**src/rtl/mem_bus_bridge.sv**
```systemverilog
// Bridge between the multicycle CPU memory port and a variable-latency word memory.
// Latches one request, runs a req/ack handshake, stalls the CPU and flags bad or timed-out accesses.
module mem_bus_bridge #(
    parameter int WIDTH   = 32,
    parameter int TIMEOUT = 15
) (
    input  logic             clk,
    input  logic             rst_n,
    input  logic             cpu_rd,
    input  logic             cpu_wr,
    input  logic [WIDTH-1:0] cpu_addr,
    input  logic [WIDTH-1:0] cpu_wdata,
    output logic [WIDTH-1:0] cpu_rdata,
    output logic             cpu_stall,
    output logic             cpu_err,
    output logic             mem_req,
    output logic             mem_we,
    output logic [WIDTH-3:0] mem_addr,
    output logic [WIDTH-1:0] mem_wdata,
    input  logic             mem_ack,
    input  logic [WIDTH-1:0] mem_rdata,
    output logic [1:0]       dbg_state_o
);

    localparam int CW = $clog2(TIMEOUT + 1);

    localparam logic [1:0] ST_IDLE = 2'd0;
    localparam logic [1:0] ST_REQ  = 2'd1;
    localparam logic [1:0] ST_DONE = 2'd2;
    localparam logic [1:0] ST_ERR  = 2'd3;

    logic [1:0]       state_q, state_d;
    logic [CW-1:0]    cnt_q, cnt_d;
    logic [WIDTH-1:0] rdata_q, rdata_d;
    logic [WIDTH-1:0] wdata_q, wdata_d;
    logic [WIDTH-3:0] addr_q, addr_d;
    logic             we_q, we_d;

    logic req_any;
    logic bad_req;
    logic timeout_hit;

    assign req_any     = cpu_rd | cpu_wr;
    assign bad_req     = (cpu_rd & cpu_wr) | (cpu_addr[1:0] != 2'b00);
    assign timeout_hit = (cnt_q == CW'(TIMEOUT - 1));

    // Handshake: mem_req rises on entry to REQ and stays high with stable
    // mem_we/mem_addr/mem_wdata until a cycle with mem_ack=1 (transfer done)
    // or the timeout abort; mem_ack is ignored whenever mem_req is low.
    always_comb begin
        state_d = state_q;
        cnt_d   = cnt_q;
        rdata_d = rdata_q;
        wdata_d = wdata_q;
        addr_d  = addr_q;
        we_d    = we_q;
        case (state_q)
            ST_IDLE: begin
                if (req_any) begin
                    if (bad_req) begin
                        state_d = ST_ERR;
                    end else begin
                        state_d = ST_REQ;
                        addr_d  = cpu_addr[WIDTH-1:2];
                        wdata_d = cpu_wdata;
                        we_d    = cpu_wr;
                        cnt_d   = '0;
                    end
                end
            end
            ST_REQ: begin
                cnt_d = cnt_q + 1'b1;
                // An ack arriving in the timeout cycle still completes the access.
                if (mem_ack) begin
                    state_d = ST_DONE;
                    if (!we_q) begin
                        rdata_d = mem_rdata;
                    end
                end else if (timeout_hit) begin
                    state_d = ST_ERR;
                end
            end
            ST_DONE: state_d = ST_IDLE;
            ST_ERR:  state_d = ST_IDLE;
            default: state_d = ST_IDLE;
        endcase
    end

    always_ff @(posedge clk or negedge rst_n) begin
        if (!rst_n) begin
            state_q <= ST_IDLE;
            cnt_q   <= '0;
            rdata_q <= '0;
            wdata_q <= '0;
            addr_q  <= '0;
            we_q    <= 1'b0;
        end else begin
            state_q <= state_d;
            cnt_q   <= cnt_d;
            rdata_q <= rdata_d;
            wdata_q <= wdata_d;
            addr_q  <= addr_d;
            we_q    <= we_d;
        end
    end

    // Stall is gated by rst_n so it reads 0 during reset even with a request pending.
    assign cpu_stall   = rst_n & (((state_q == ST_IDLE) & req_any) | (state_q == ST_REQ));
    assign cpu_err     = (state_q == ST_ERR);
    assign mem_req     = (state_q == ST_REQ);
    assign mem_we      = we_q;
    assign mem_addr    = addr_q;
    assign mem_wdata   = wdata_q;
    assign cpu_rdata   = rdata_q;
    assign dbg_state_o = state_q;

endmodule

```
**config.mk**
```make
export PLATFORM = ihp-sg13g2
export DESIGN_NAME = mem_bus_bridge
export DESIGN_NICKNAME = d
export VERILOG_FILES = /design/src/rtl/mem_bus_bridge.sv
export SDC_FILE = /design/constraint.sdc
export NUM_CORES = 1
export LEC_CHECK = 0
export CORE_MARGIN = 24
export CORE_UTILIZATION = 50
export DETAILED_ROUTE_END_ITERATION = 16
export DONT_BUFFER_PORTS = 1
export GPL_ROUTABILITY_DRIVEN = 0
export GPL_TIMING_DRIVEN = 0
export PLACE_DENSITY = 0.69
export SYNTH_ARGS = -nofsm -noshare
export SYNTH_HDL_FRONTEND = slang
export SYNTH_SLANG_ARGS = --single-unit
export TNS_END_PERCENT = 10
```
**constraint.sdc**
```tcl
create_clock -name clk -period 1.4 [get_ports clk]
set_clock_uncertainty 0.05 [all_clocks]
set_input_delay 0.07 -clock clk [delete_from_list [all_inputs] [get_ports clk]]
set_output_delay 0.07 -clock clk [all_outputs]
set_load 0.005 [all_outputs]
```
### Word-level counts from Yosys, hierarchy flattened

Cells that the tools add are included.

| word-level totals | value |
|---|---|
| register bits after elaboration | 101 |
| output and inout bits | 100 |
| word-level logic and storage cells | 38 |

| operators by class | value |
|---|---|
| $add $sub $neg | 1 |
| eq/ne operators | 7 |
| mux-type cells | 8 |
| bitwise gates (word level) | 8 |
| reduce and logical (&&, ||, !) cells | 8 |

Operator list:

| cell | number |
|---|---|
| $reduce_and 3->1 | 3 |
| $mux 2 | 4 |
| $mux 4 | 2 |
| $pmux 4 s2 | 1 |
| $pmux 2 s3 | 1 |
| $add 4x1->4 const B | 1 |
| $eq 2x2->1 const B | 2 |
| $eq 4x4->1 const B | 1 |
| $ne 2x2->1 const B | 2 |
| $reduce_bool 2->1 | 2 |
| $and 1x1->1 | 3 |
| $ne 3x1->1 const B | 1 |
| $or 1x1->1 | 3 |
| $eq 2x1->1 const B | 1 |
| $logic_not 2->1 | 1 |
| $not 1->1 | 2 |
| $reduce_and 2->1 | 1 |
| $reduce_or 2->1 | 1 |

### Longest topological paths before layout

Gate-level depths: netlist of run 1.

| logic depth | value |
|---|---|
| depth in word-level cells | 5 |
| gate-level depth with buffers | 6 |
| gate-level depth less buffers | 3 |

### Least setup slack after synthesis of run 1

OpenSTA, ideal clock, no wires.

| timing | value |
|---|---|
| path type | register to register |
| start point | reg state_q[0], in the netlist dbg_state_o[0] |
| end point | reg rdata_q[0], in the netlist cpu_rdata[0] |
| arrival time | 915 ps |
| required time | 1228 ps |
| path slack | 313 ps |
| cell stages (with the launch flop) | 5 |
| buffers on the path | 1 |
| period minus slack after synthesis | 1087 ps |
| path through | dfrbpq_1 -> inv_2 -> nor4_2 -> buf_8 -> mux2_1 |

| between the ends | value |
|---|---|
| word-level cells in the longest chain between the ends | 2 |

RTL lines:

| what | line | RTL |
|---|---|---|
| start: declaration | 32 | `logic [1:0] state_q, state_d;` |
| start signal: assignment | 98 | `state_q <= state_d;` |
| $eq 2x1->1 | 57 | `case (state_q)` |
| $reduce_and 3->1 (no source line) | n/a |  |
| end signal: assignment | 100 | `rdata_q <= rdata_d;` |
| end: declaration | 34 | `logic [WIDTH-1:0] rdata_q, rdata_d;` |

No other way between the ends.
A chain may end at the register's enable or synchronous reset.

### Worst setup path after layout of run 1

| timing | value |
|---|---|
| start point | reg state_q[1], in the netlist dbg_state_o[1] |
| end point | reg wdata_q[1], in the netlist mem_wdata[1] |

| between the ends | value |
|---|---|
| word-level cells in the longest chain between the ends | 2 |

RTL lines:

| what | line | RTL |
|---|---|---|
| $logic_not 2->1 | 57 |  |
| $reduce_and 3->1 (no source line) | n/a |  |
| end signal: assignment | 101 | `wdata_q <= wdata_d;` |
| end: declaration | 35 | `logic [WIDTH-1:0] wdata_q, wdata_d;` |

No other way between the ends.

==> out/metrics.csv, run 1 <==
stage,metric,value,unit
die,# rows,31,
worst_hold_path,worst min-delay path class,input pin to asynchronous set/reset pin,
layout,"most common cell after layout, fill and taps aside",dlygate4sd3_1,
routing,ANT nets after route,0,
setup_path,critical path startpoint,dbg_state_o[1],
pwr,P_leak,0.393,uW
routing,Remaining DRCs,0,
setup_path,worst r2r src,dbg_state_o[1],
global_routing,gr usage total,7.94,%
setup_path,CP peak stage delay,0.25,ns
synthesis,post-synth cell types,26,
synthesis,post-synthesis cell area,7520,sq um
cts,Clock transition at path regs,0.04,ns
timing,min Tclk post-route,1.30,ns
pwr,Sw Share,20.2,%
pwr,maximum vdd drop,10.7,mV
die,Die Wd,171,um
run_status,status,"complete, but fails checks",
layout,final instance area,9790,sq um
setup_path,CP bufs+invs,4,
die,Initial Utilization,52.4,%
cts,H-tree Lvls,4,
global_routing,largest net degree at the start of global routing,103,
timing,RSZ-0062 raised after global routing,no,
layout,Inserted Diodes,0,
timing,Rel. slew slack,90.3,%
routing,initial DRC count,130,
timing,Worst-Margin Slew,0.243,ns
routing,Pre-antenna DRT Iters,4,
timing,fin crit share,92.8,%
die,n_taps,0,
die,Core ar.,14300,sq um
setup_path,WP data required,1.56,ns
pwr,Design Power,9970,uW
setup_path,"reg-to-reg slack, setup",0.10,ns
setup_path,"Arr. time, crit path",1.46,ns
setup_path,critical path's top delay family,buffers and inverters,
routing,wire per inst,42.9,um
setup_path,reg-to-reg critical path endpoint,mem_wdata[1],
cts,"Clk Latency, worst-skew pair",0.33,ns
pwr,Flop pwr share,67.4,%
setup_path,"Cell Chain, Critical Path",or4_1 -> buf_8 -> buf_4 -> buf_16 -> buf_2 -> mux2_1,
layout,non-filler instance count after layout,400,
pwr,Cell Int Power,7950,uW
timing,final hold viol count,101,
setup_path,cell count of the worst reg-to-reg path,6,
pwr,Net Sw Power,2020,uW
pwr,combinational power share,16.9,%
layout,share of cells above drive strength 1,10.5,%
global_routing,GRT Residual Overflow,0,
routing,Total Routed Length,17100,um
routing,vias per inst,6.11,
synthesis,Post-synth top flop,dfrbpq_1,
job,Max-cap violations,0,
pwr,power density cells,1020,nW/um^2
routing,top sig layer,Metal4,
routing,Detail Route Metal4 WL,69,um
setup_path,crit path to,mem_wdata[1],
synthesis,sequential share of the synthesized area,65.8,%
cts,CTS tree,built,
place,Port Buf Inserts,0,
layout,Syn-to-layout area delta,30.2,%
global_routing,global-route wire length before repair,24300,um
cts,CTS Buffer Depth,2,
timing,Fmax,0.769,GHz
global_routing,initial antenna violation count,0,
place,Area after DPL,7610,sq um
cts,Clock Sinks,101,
setup_path,critical path's slowest cell,or4_1,
die,die area,29100,sq um
cts,cts bufs inserted,17,
timing,endpoints failing setup,0,
setup_path,CP Class,register to register,
timing,WHS,-0.208,ns
run_status,failing checks,"hold timing, fanout limit",
timing,pins over their fanout limit,1,
place,DP Cell Count,267,
synthesis,Mapped Cells,255,
routing,routed length on Metal2,8510,um
timing,Final Slew Violations,0,
global_routing,vias in the first global route,2791,
layout,"commonest non-fill, non-tap cells in the layout","103 x dlygate4sd3_1, 101 x dfrbpq_1, 93 x mux2_1",
pwr,clock power share,15.7,%
synthesis,syn_area_per_cell,29.5,sq um
synthesis,Yosys reg bits,101,
place,dpl hpwl,11900,um
setup_path,CP max FO,8,
synthesis,Mapped Nets,356,
routing,total number of vias,2442,
cts,clk root buf,buf_4,
die,Chip Height,171,um
die,io pins,201,
routing,WL Metal3,8570,um
synthesis,warning count from the yosys run,1,
layout,# nets final,492,
setup_path,critical path depth,6,
setup_path,nature of the critical path endpoint,register,
setup_path,CP Launch Type,register,
[flip-flops by register name, summed over array words and instances, names as in the netlist]
register	cells
cpu_rdata	32
mem_we	1
dbg_state_o	2
mem_addr	30
mem_wdata	32
cnt_q	4
[synth_stat cells, types with 2 or more instances]
library cell / number / area share [%]
a21oi_1: 2 / 0.24
a221oi_1: 2 / 0.39
buf_1: 2 / 0.19
buf_16: 6 / 3.6
buf_8: 4 / 1.3
dfrbpq_1: 101 / 66
inv_1: 4 / 0.29
mux2_1: 93 / 22
mux2_2: 3 / 0.80
nand2_1: 4 / 0.39
nand3_1: 5 / 0.60
nor2_1: 3 / 0.29
nor2b_1: 7 / 0.84
nor3_1: 3 / 0.36
o21ai_1: 4 / 0.48
or4_1: 2 / 0.39
[cell families (layout without fill, tap and decap cells)]
| family | count (synthesis) | after routing | share of synthesized area (%) |
|---|---|---|---|
| simple gates | 28 | 28 | 3.55 |
| xor+xnor | 2 | 2 | 0.386 |
| mux | 96 | 96 | 23.2 |
| buf+inv | 18 | 163 | 5.64 |
| flops | 101 | 101 | 65.8 |
| compound gates | 10 | 10 | 1.42 |
[per-layer routing]
| layer | GRT usage, % | vias to the layer above |
|---|---|---|
| Metal1 | - | 1266 |
| Metal2 | 18.1 | 1160 |
| Metal3 | 14.0 | 16 |
| Metal4 | 0 | 0 |
| Metal5 | 0 | - |
[worst reg2reg max path, stage delays in order (launching register included)]
cell	delay, ns
dfrbpq_1	0.23
or4_1	0.25
buf_8	0.09
buf_4	0.15
buf_16	0.11
buf_2	0.13
mux2_1	0.17
[stage by stage]
stage,util [%],hold WS [ns],setup slack (ns),TNS [ns]
2_1_floorplan,-,0.117,0.313,0
3_3_place_gp,52.4,0.145,0.149,0
3_5_place_dp,53.1,0.151,-0.350,-19.03
4_1_cts,68.0,-0.183,0.0118,0
5_1_grt,68.3,-0.222,0.0146,0
6_report,68.3,-0.208,0.100,0
[repair_timing]
| item | in CTS | in global routing |
|---|---|---|
| endpoints found under the setup margin | 85 | 48 |
| gates cloned | 0 | 0 |
| gates resized for setup | 2 | 7 |
| hold endpoints to repair | 202 | 103 |
| setup buffers | 2 | 0 |
| pin swaps | 1 | 0 |
| hold buffers | 101 | 2 |
[area by class of cell]
type | count | area [sq um]
Timing Repair Buffer | 117 | 1820
Clock inverter | 11 | 59.9
Fill cell | 543 | 4550
Clock buffer | 17 | 392
Sequential cell | 101 | 4950
Buffer | 13 | 396
Multi-Input combinational cell | 136 | 2150
Inverter | 5 | 29.0
[how the worst min path moves through the flow]
stage	from	end	slack, ns	cells after the start
global route	rst_n	mem_wdata[15]	-0.22	0
global placement	cpu_rd	dbg_state_o[1]	0.15	2
floorplan	rst_n	cnt_q[0]	0.12	0
detailed placement	mem_rdata[15]	cpu_rdata[15]	0.15	1
finish	rst_n	mem_wdata[12]	-0.21	0
CTS	rst_n	mem_wdata[16]	-0.18	0
[power groups by stage]
| stage | registers [uW] | logic [uW] | clock network (uW) |
|---|---|---|---|
| floorplan | 6340 | 1240 | 0 |
| global placement | 6770 | 1350 | 0 |
| detailed placement | 6750 | 1460 | 0 |
| CTS | 6750 | 1650 | 1610 |
| global route | 6900 | 1830 | 1710 |
| finish | 6720 | 1690 | 1560 |
Note: power is estimated with default switching activity, not from simulation.
==> inputs of run 2 (changes only) <==
--- a/config.mk
+++ b/config.mk
@@ -11,7 +11,7 @@
 export DONT_BUFFER_PORTS = 1
 export GPL_ROUTABILITY_DRIVEN = 0
 export GPL_TIMING_DRIVEN = 0
-export PLACE_DENSITY = 0.69
+export PLACE_DENSITY = 0.8
 export SYNTH_ARGS = -nofsm -noshare
 export SYNTH_HDL_FRONTEND = slang
 export SYNTH_SLANG_ARGS = --single-unit
==> run 2 against run 1 <==
  * The run still ends with hold timing, fanout limit unresolved
  * Clock-buffer cell count unchanged
  * Clock power about the same
  * Cell count down 0.25%
  * Sequential power about the same
  * Sequential share of layout area about the same
  * Largest power group unchanged
  * Largest cell class unchanged
  * Register-to-register slack about the same
==> out/metrics.csv, run 2 (synthesized netlist as in run 1, its figures left out) <==
stage,metric,value,unit
run_status,status,"complete, but fails checks",
run_status,failing checks,"hold timing, fanout limit",
setup_path,cell count of the worst reg-to-reg path,6,
worst_hold_path,worst min-delay path class,input pin to asynchronous set/reset pin,
global_routing,grt Metal2 use,20.2,%
die,Chip Height,171,um
timing,Rel. slew slack,91.1,%
layout,utilization after layout,68.2,%
timing,worst setup margin,0.0877,ns
layout,# nets final,491,
global_routing,largest net degree at the start of global routing,103,
setup_path,"reg-to-reg slack, setup",0.09,ns
cts,Clock Sinks,101,
routing,Pre-antenna DRT Iters,4,
timing,RSZ-0062 raised after global routing,no,
routing,vias per inst,6.53,
die,Core ar.,14300,sq um
setup_path,"Arr. time, crit path",1.47,ns
pwr,P_leak,0.399,uW
place,Post-Place Worst Slack,-0.372,ns
cts,H-tree Lvls,4,
cts,cts bufs inserted,17,
routing,total number of vias,2605,
die,Initial Utilization,52.4,%
die,# rows,31,
timing,final hold viol count,101,
routing,wire per inst,46.1,um
setup_path,crit path to,mem_addr[27],
routing,Detail Route Metal4 WL,160,um
global_routing,global routing's busiest layer,Metal2,
layout,"most common cell after layout, fill and taps aside",dlygate4sd3_1,
setup_path,CP Class,register to register,
layout,Syn-to-layout area delta,30.1,%
cts,"Clk Latency, worst-skew pair",0.33,ns
timing,endpoints failing setup,0,
die,n_taps,0,
setup_path,worst r2r src,dbg_state_o[1],
global_routing,global-route wire length before repair,25800,um
global_routing,vias in the first global route,2803,
setup_path,nature of the critical path endpoint,register,
setup_path,CP Launch Type,register,
timing,fin crit share,93.7,%
layout,number of fill cells,523,
layout,share of cells above drive strength 1,10.3,%
pwr,maximum vdd drop,12.4,mV
layout,Inserted Diodes,0,
timing,min Tclk post-route,1.31,ns
job,Max-cap violations,0,
setup_path,reg-to-reg critical path endpoint,mem_addr[27],
routing,Remaining DRCs,0,
cts,CTS Buffer Depth,2,
global_routing,initial antenna violation count,0,
cts,clk root buf,buf_4,
timing,Final Slew Violations,0,
global_routing,gr usage total,8.46,%
timing,pins over their fanout limit,1,
layout,"commonest non-fill, non-tap cells in the layout","103 x dlygate4sd3_1, 101 x dfrbpq_1, 93 x mux2_1",
setup_path,critical path startpoint,dbg_state_o[1],
cts,CTS tree,built,
routing,initial DRC count,160,
timing,WHS,-0.204,ns
die,io pins,201,
routing,Total Routed Length,18400,um
setup_path,CP max FO,8,
layout,final instance area,9790,sq um
global_routing,Metal3 Track Usage GR,14.2,%
timing,Worst-Margin Slew,0.224,ns
global_routing,Metal4 Resource Use GR,0,%
routing,routed length on Metal2,9390,um
global_routing,GRT Residual Overflow,0,
routing,ANT nets after route,0,
timing,Fmax,0.762,GHz
cts,Clock transition at path regs,0.04,ns
setup_path,WP data required,1.56,ns
die,die area,29100,sq um
place,dpl hpwl,12500,um
place,Area after DPL,7600,sq um
routing,WL Metal3,8840,um
place,Port Buf Inserts,0,
die,Die Wd,171,um
pwr,power density cells,1020,nW/um^2
==> run 2: changes by cell type in the layout (fill, tap and decap cells not counted) <==
cell / change
buf_2: -1
==> run 2: how the worst min path moves through the flow <==
stage | from | to | slack, ns | cells past startpoint
after floorplan | rst_n | cnt_q[0] | 0.12 | 0
after CTS | rst_n | mem_wdata[4] | -0.18 | 0
after global routing | rst_n | mem_wdata[3] | -0.22 | 0
final | rst_n | mem_wdata[8] | -0.20 | 0
after detailed placement | mem_rdata[25] | cpu_rdata[25] | 0.15 | 1
after global placement | cpu_rd | dbg_state_o[1] | 0.15 | 2
==> run 2: where the power goes <==
group,switching (uW),total (uW),internal (uW)
Combinational,511,1710,1200
Clock,693,1580,885
Sequential,865,6740,5870
==> run 2: worst max-delay path, cell delays in order, from the launching register on <==
cell,delay [ns]
dfrbpq_1,0.24
or4_1,0.25
buf_8,0.09
buf_4,0.15
buf_16,0.11
buf_2,0.14
mux2_1,0.16
==> run 2: layer usage <==
metal / vias to the layer above / part of all wire [%]
Metal1: 1263 / -
Metal2: 1307 / 51
Metal3: 35 / 48
Metal4: 0 / 0.87
Metal5: - / 0
==> run 2: per-stage QoR <==
stage / setup TNS [ns] / cells / power [uW]
2_1_floorplan: 0 / 255 / 7580
3_3_place_gp: 0 / 255 / 8120
3_5_place_dp: -18.72 / 266 / 8240
4_1_cts: 0 / 396 / 10000
5_1_grt: 0 / 399 / 10500
6_report: 0 / 399 / 10000
==> run 2: layout make-up <==
class / instances / area, sq um / share of cell area, %
sequential: 101 / 4950 / 50.6
clock buffer: 17 / 392 / 4.01
timing repair buffer: 116 / 1810 / 18.5
inverter: 5 / 29.0 / 0.297
buffer: 13 / 396 / 4.04
multi-input combinational: 136 / 2150 / 22.0
clock inverter: 11 / 59.9 / 0.612
==> run 2: what timing repair did <==
action                                  in CTS  in global routing
setup buffers                                1                  0
hold buffers                               101                  2
gates resized for setup                      6                  2
endpoints found under the setup margin      86                 16
endpoints found under the hold margin      202                102
pin swaps                                    1                  0
==> inputs of run 3 (changes only) <==
--- a/config.mk
+++ b/config.mk
@@ -11,6 +11,7 @@
 export DONT_BUFFER_PORTS = 1
 export GPL_ROUTABILITY_DRIVEN = 0
 export GPL_TIMING_DRIVEN = 0
+export HOLD_SLACK_MARGIN = 0.06
 export PLACE_DENSITY = 0.8
 export SYNTH_ARGS = -nofsm -noshare
 export SYNTH_HDL_FRONTEND = slang
==> run 3 against run 2 <==
  * The run still ends with hold timing, fanout limit unresolved
  * Critical path depth is 2 higher
  * Clock-buffer cell count stayed put
  * Global-route usage hardly changed
  * Non-clock buffer count is 2 higher
  * Core utilization is 0.28 points higher
  * First-iteration DRC count is 23% higher
  * Worst setup slack worse by 0.025 ns
  * Die area stayed put
==> out/metrics.csv, run 3 (synthesized netlist as in run 1, its figures left out) <==
stage,metric,value,unit
run_status,status,"complete, but fails checks",
run_status,failing checks,"hold timing, fanout limit",
global_routing,gr usage total,8.45,%
cts,clk root buf,buf_4,
routing,Remaining DRCs,0,
timing,worst setup margin,0.0627,ns
place,Post-Place Worst Slack,-0.372,ns
place,Port Buf Inserts,0,
timing,WHS,-0.204,ns
die,n_taps,0,
timing,Worst-Margin Slew,0.227,ns
setup_path,CP max FO,8,
routing,Total Routed Length,18500,um
setup_path,CP Class,input pin to register,
routing,Pre-antenna DRT Iters,4,
cts,CTS tree,built,
timing,endpoints failing setup,0,
layout,Syn-to-layout area delta,30.6,%
die,Core ar.,14300,sq um
layout,number of fill cells,518,
global_routing,vias in the first global route,2811,
layout,share of cells above drive strength 1,10.2,%
routing,wire per inst,46.0,um
setup_path,"Arr. time, crit path",1.50,ns
pwr,P_leak,0.397,uW
cts,cts bufs inserted,17,
setup_path,WP data required,1.56,ns
setup_path,worst r2r src,dbg_state_o[0],
setup_path,reg-to-reg critical path endpoint,dbg_state_o[1],
timing,Setup TNS Final,0,ns
timing,min Tclk post-route,1.34,ns
cts,CTS Buffer Depth,2,
cts,Clock Sinks,101,
layout,# nets final,493,
worst_hold_path,worst min-delay path class,input pin to asynchronous set/reset pin,
die,die area,29100,sq um
cts,"Clk Latency, worst-skew pair",0.33,ns
timing,fin crit share,95.5,%
routing,vias per inst,6.51,
layout,"most common cell after layout, fill and taps aside",dlygate4sd3_1,
job,Max-cap violations,0,
pwr,maximum vdd drop,12.4,mV
setup_path,cell count of the worst reg-to-reg path,5,
routing,initial DRC count,196,
global_routing,GRT Residual Overflow,0,
routing,Detail Route Metal4 WL,248,um
setup_path,"reg-to-reg slack, setup",0.10,ns
cts,H-tree Lvls,4,
timing,Fmax,0.748,GHz
die,# rows,31,
setup_path,CP Launch Type,input pin,
timing,Rel. slew slack,90.9,%
pwr,power density cells,1020,nW/um^2
die,io pins,201,
cts,Clock transition at path regs,0.04,ns
routing,WL Metal3,8840,um
global_routing,global-route wire length before repair,25800,um
die,Die Wd,171,um
timing,pins over their fanout limit,1,
timing,final hold viol count,101,
layout,"commonest non-fill, non-tap cells in the layout","104 x dlygate4sd3_1, 101 x dfrbpq_1, 93 x mux2_1",
global_routing,largest net degree at the start of global routing,103,
routing,ANT nets after route,0,
place,dpl hpwl,12500,um
timing,Final Slew Violations,0,
die,Initial Utilization,52.4,%
timing,RSZ-0062 raised after global routing,no,
global_routing,initial antenna violation count,0,
setup_path,nature of the critical path endpoint,register,
layout,Inserted Diodes,0,
routing,routed length on Metal2,9370,um
die,Chip Height,171,um
routing,total number of vias,2612,
-- run 3: layout make-up --
class | instances | area (sq um) | area share [%]
Inverter | 5 | 29.0 | 0.295
Clock buffer | 17 | 392 | 3.99
Sequential cell | 101 | 4950 | 50.4
Timing Repair Buffer | 118 | 1850 | 18.8
Clock inverter | 11 | 59.9 | 0.609
Buffer | 13 | 396 | 4.03
Multi-Input combinational cell | 136 | 2150 | 21.9
-- run 3: worst max-delay path: stages --
cell,delay [ns]
dlygate4sd3_1,0.42
xnor2_1,0.19
or4_1,0.22
buf_8,0.09
buf_8,0.11
buf_16,0.09
buf_2,0.14
mux2_1,0.16
-- run 3: through the flow --
stage	cell area (sq um)	total power, uW	util (%)	hold WS (ns)	cells
CTS	9740	10100	67.9	-0.179	396
finish	9820	10100	68.5	-0.204	401
floorplan	7520	7580	-	0.117	255
global placement	7520	8120	52.4	0.149	255
detailed placement	7600	8240	53.0	0.151	266
global route	9820	10500	68.5	-0.218	401
-- run 3: how the worst max path moves through the flow --
stage,startpoint,end,depth (start not counted)
3_3_place_gp,dbg_state_o[0],cpu_rdata[31],4
3_5_place_dp,dbg_state_o[1],mem_wdata[30],6
6_report,cpu_wr,mem_addr[27],8
4_1_cts,dbg_state_o[1],mem_wdata[19],6
2_1_floorplan,dbg_state_o[0],cpu_rdata[0],4
5_1_grt,cpu_wr,mem_wdata[30],8
-- run 3: timing repair --
item / CTS / global route
gates resized for setup: 6 / 4
cloned: 0 / 0
setup endpoints to repair: 86 / 21
pin swaps: 1 / 0
endpoints found under the hold margin: 202 / 109
hold buffers: 101 / 4
setup buffers: 1 / 0
-- run 3: routing by layer --
layer	vias up	GRT usage (%)	part of all wire (%)
Metal1	1271	-	-
Metal5	-	0	0
Metal2	1300	19.9	51
Metal3	41	14.3	48
Metal4	0	0.155	1.3
-- run 3: report_power, final --
group          switching [uW]  internal (uW)
clock network             697            885
logic                     517           1230
registers                 852           5870
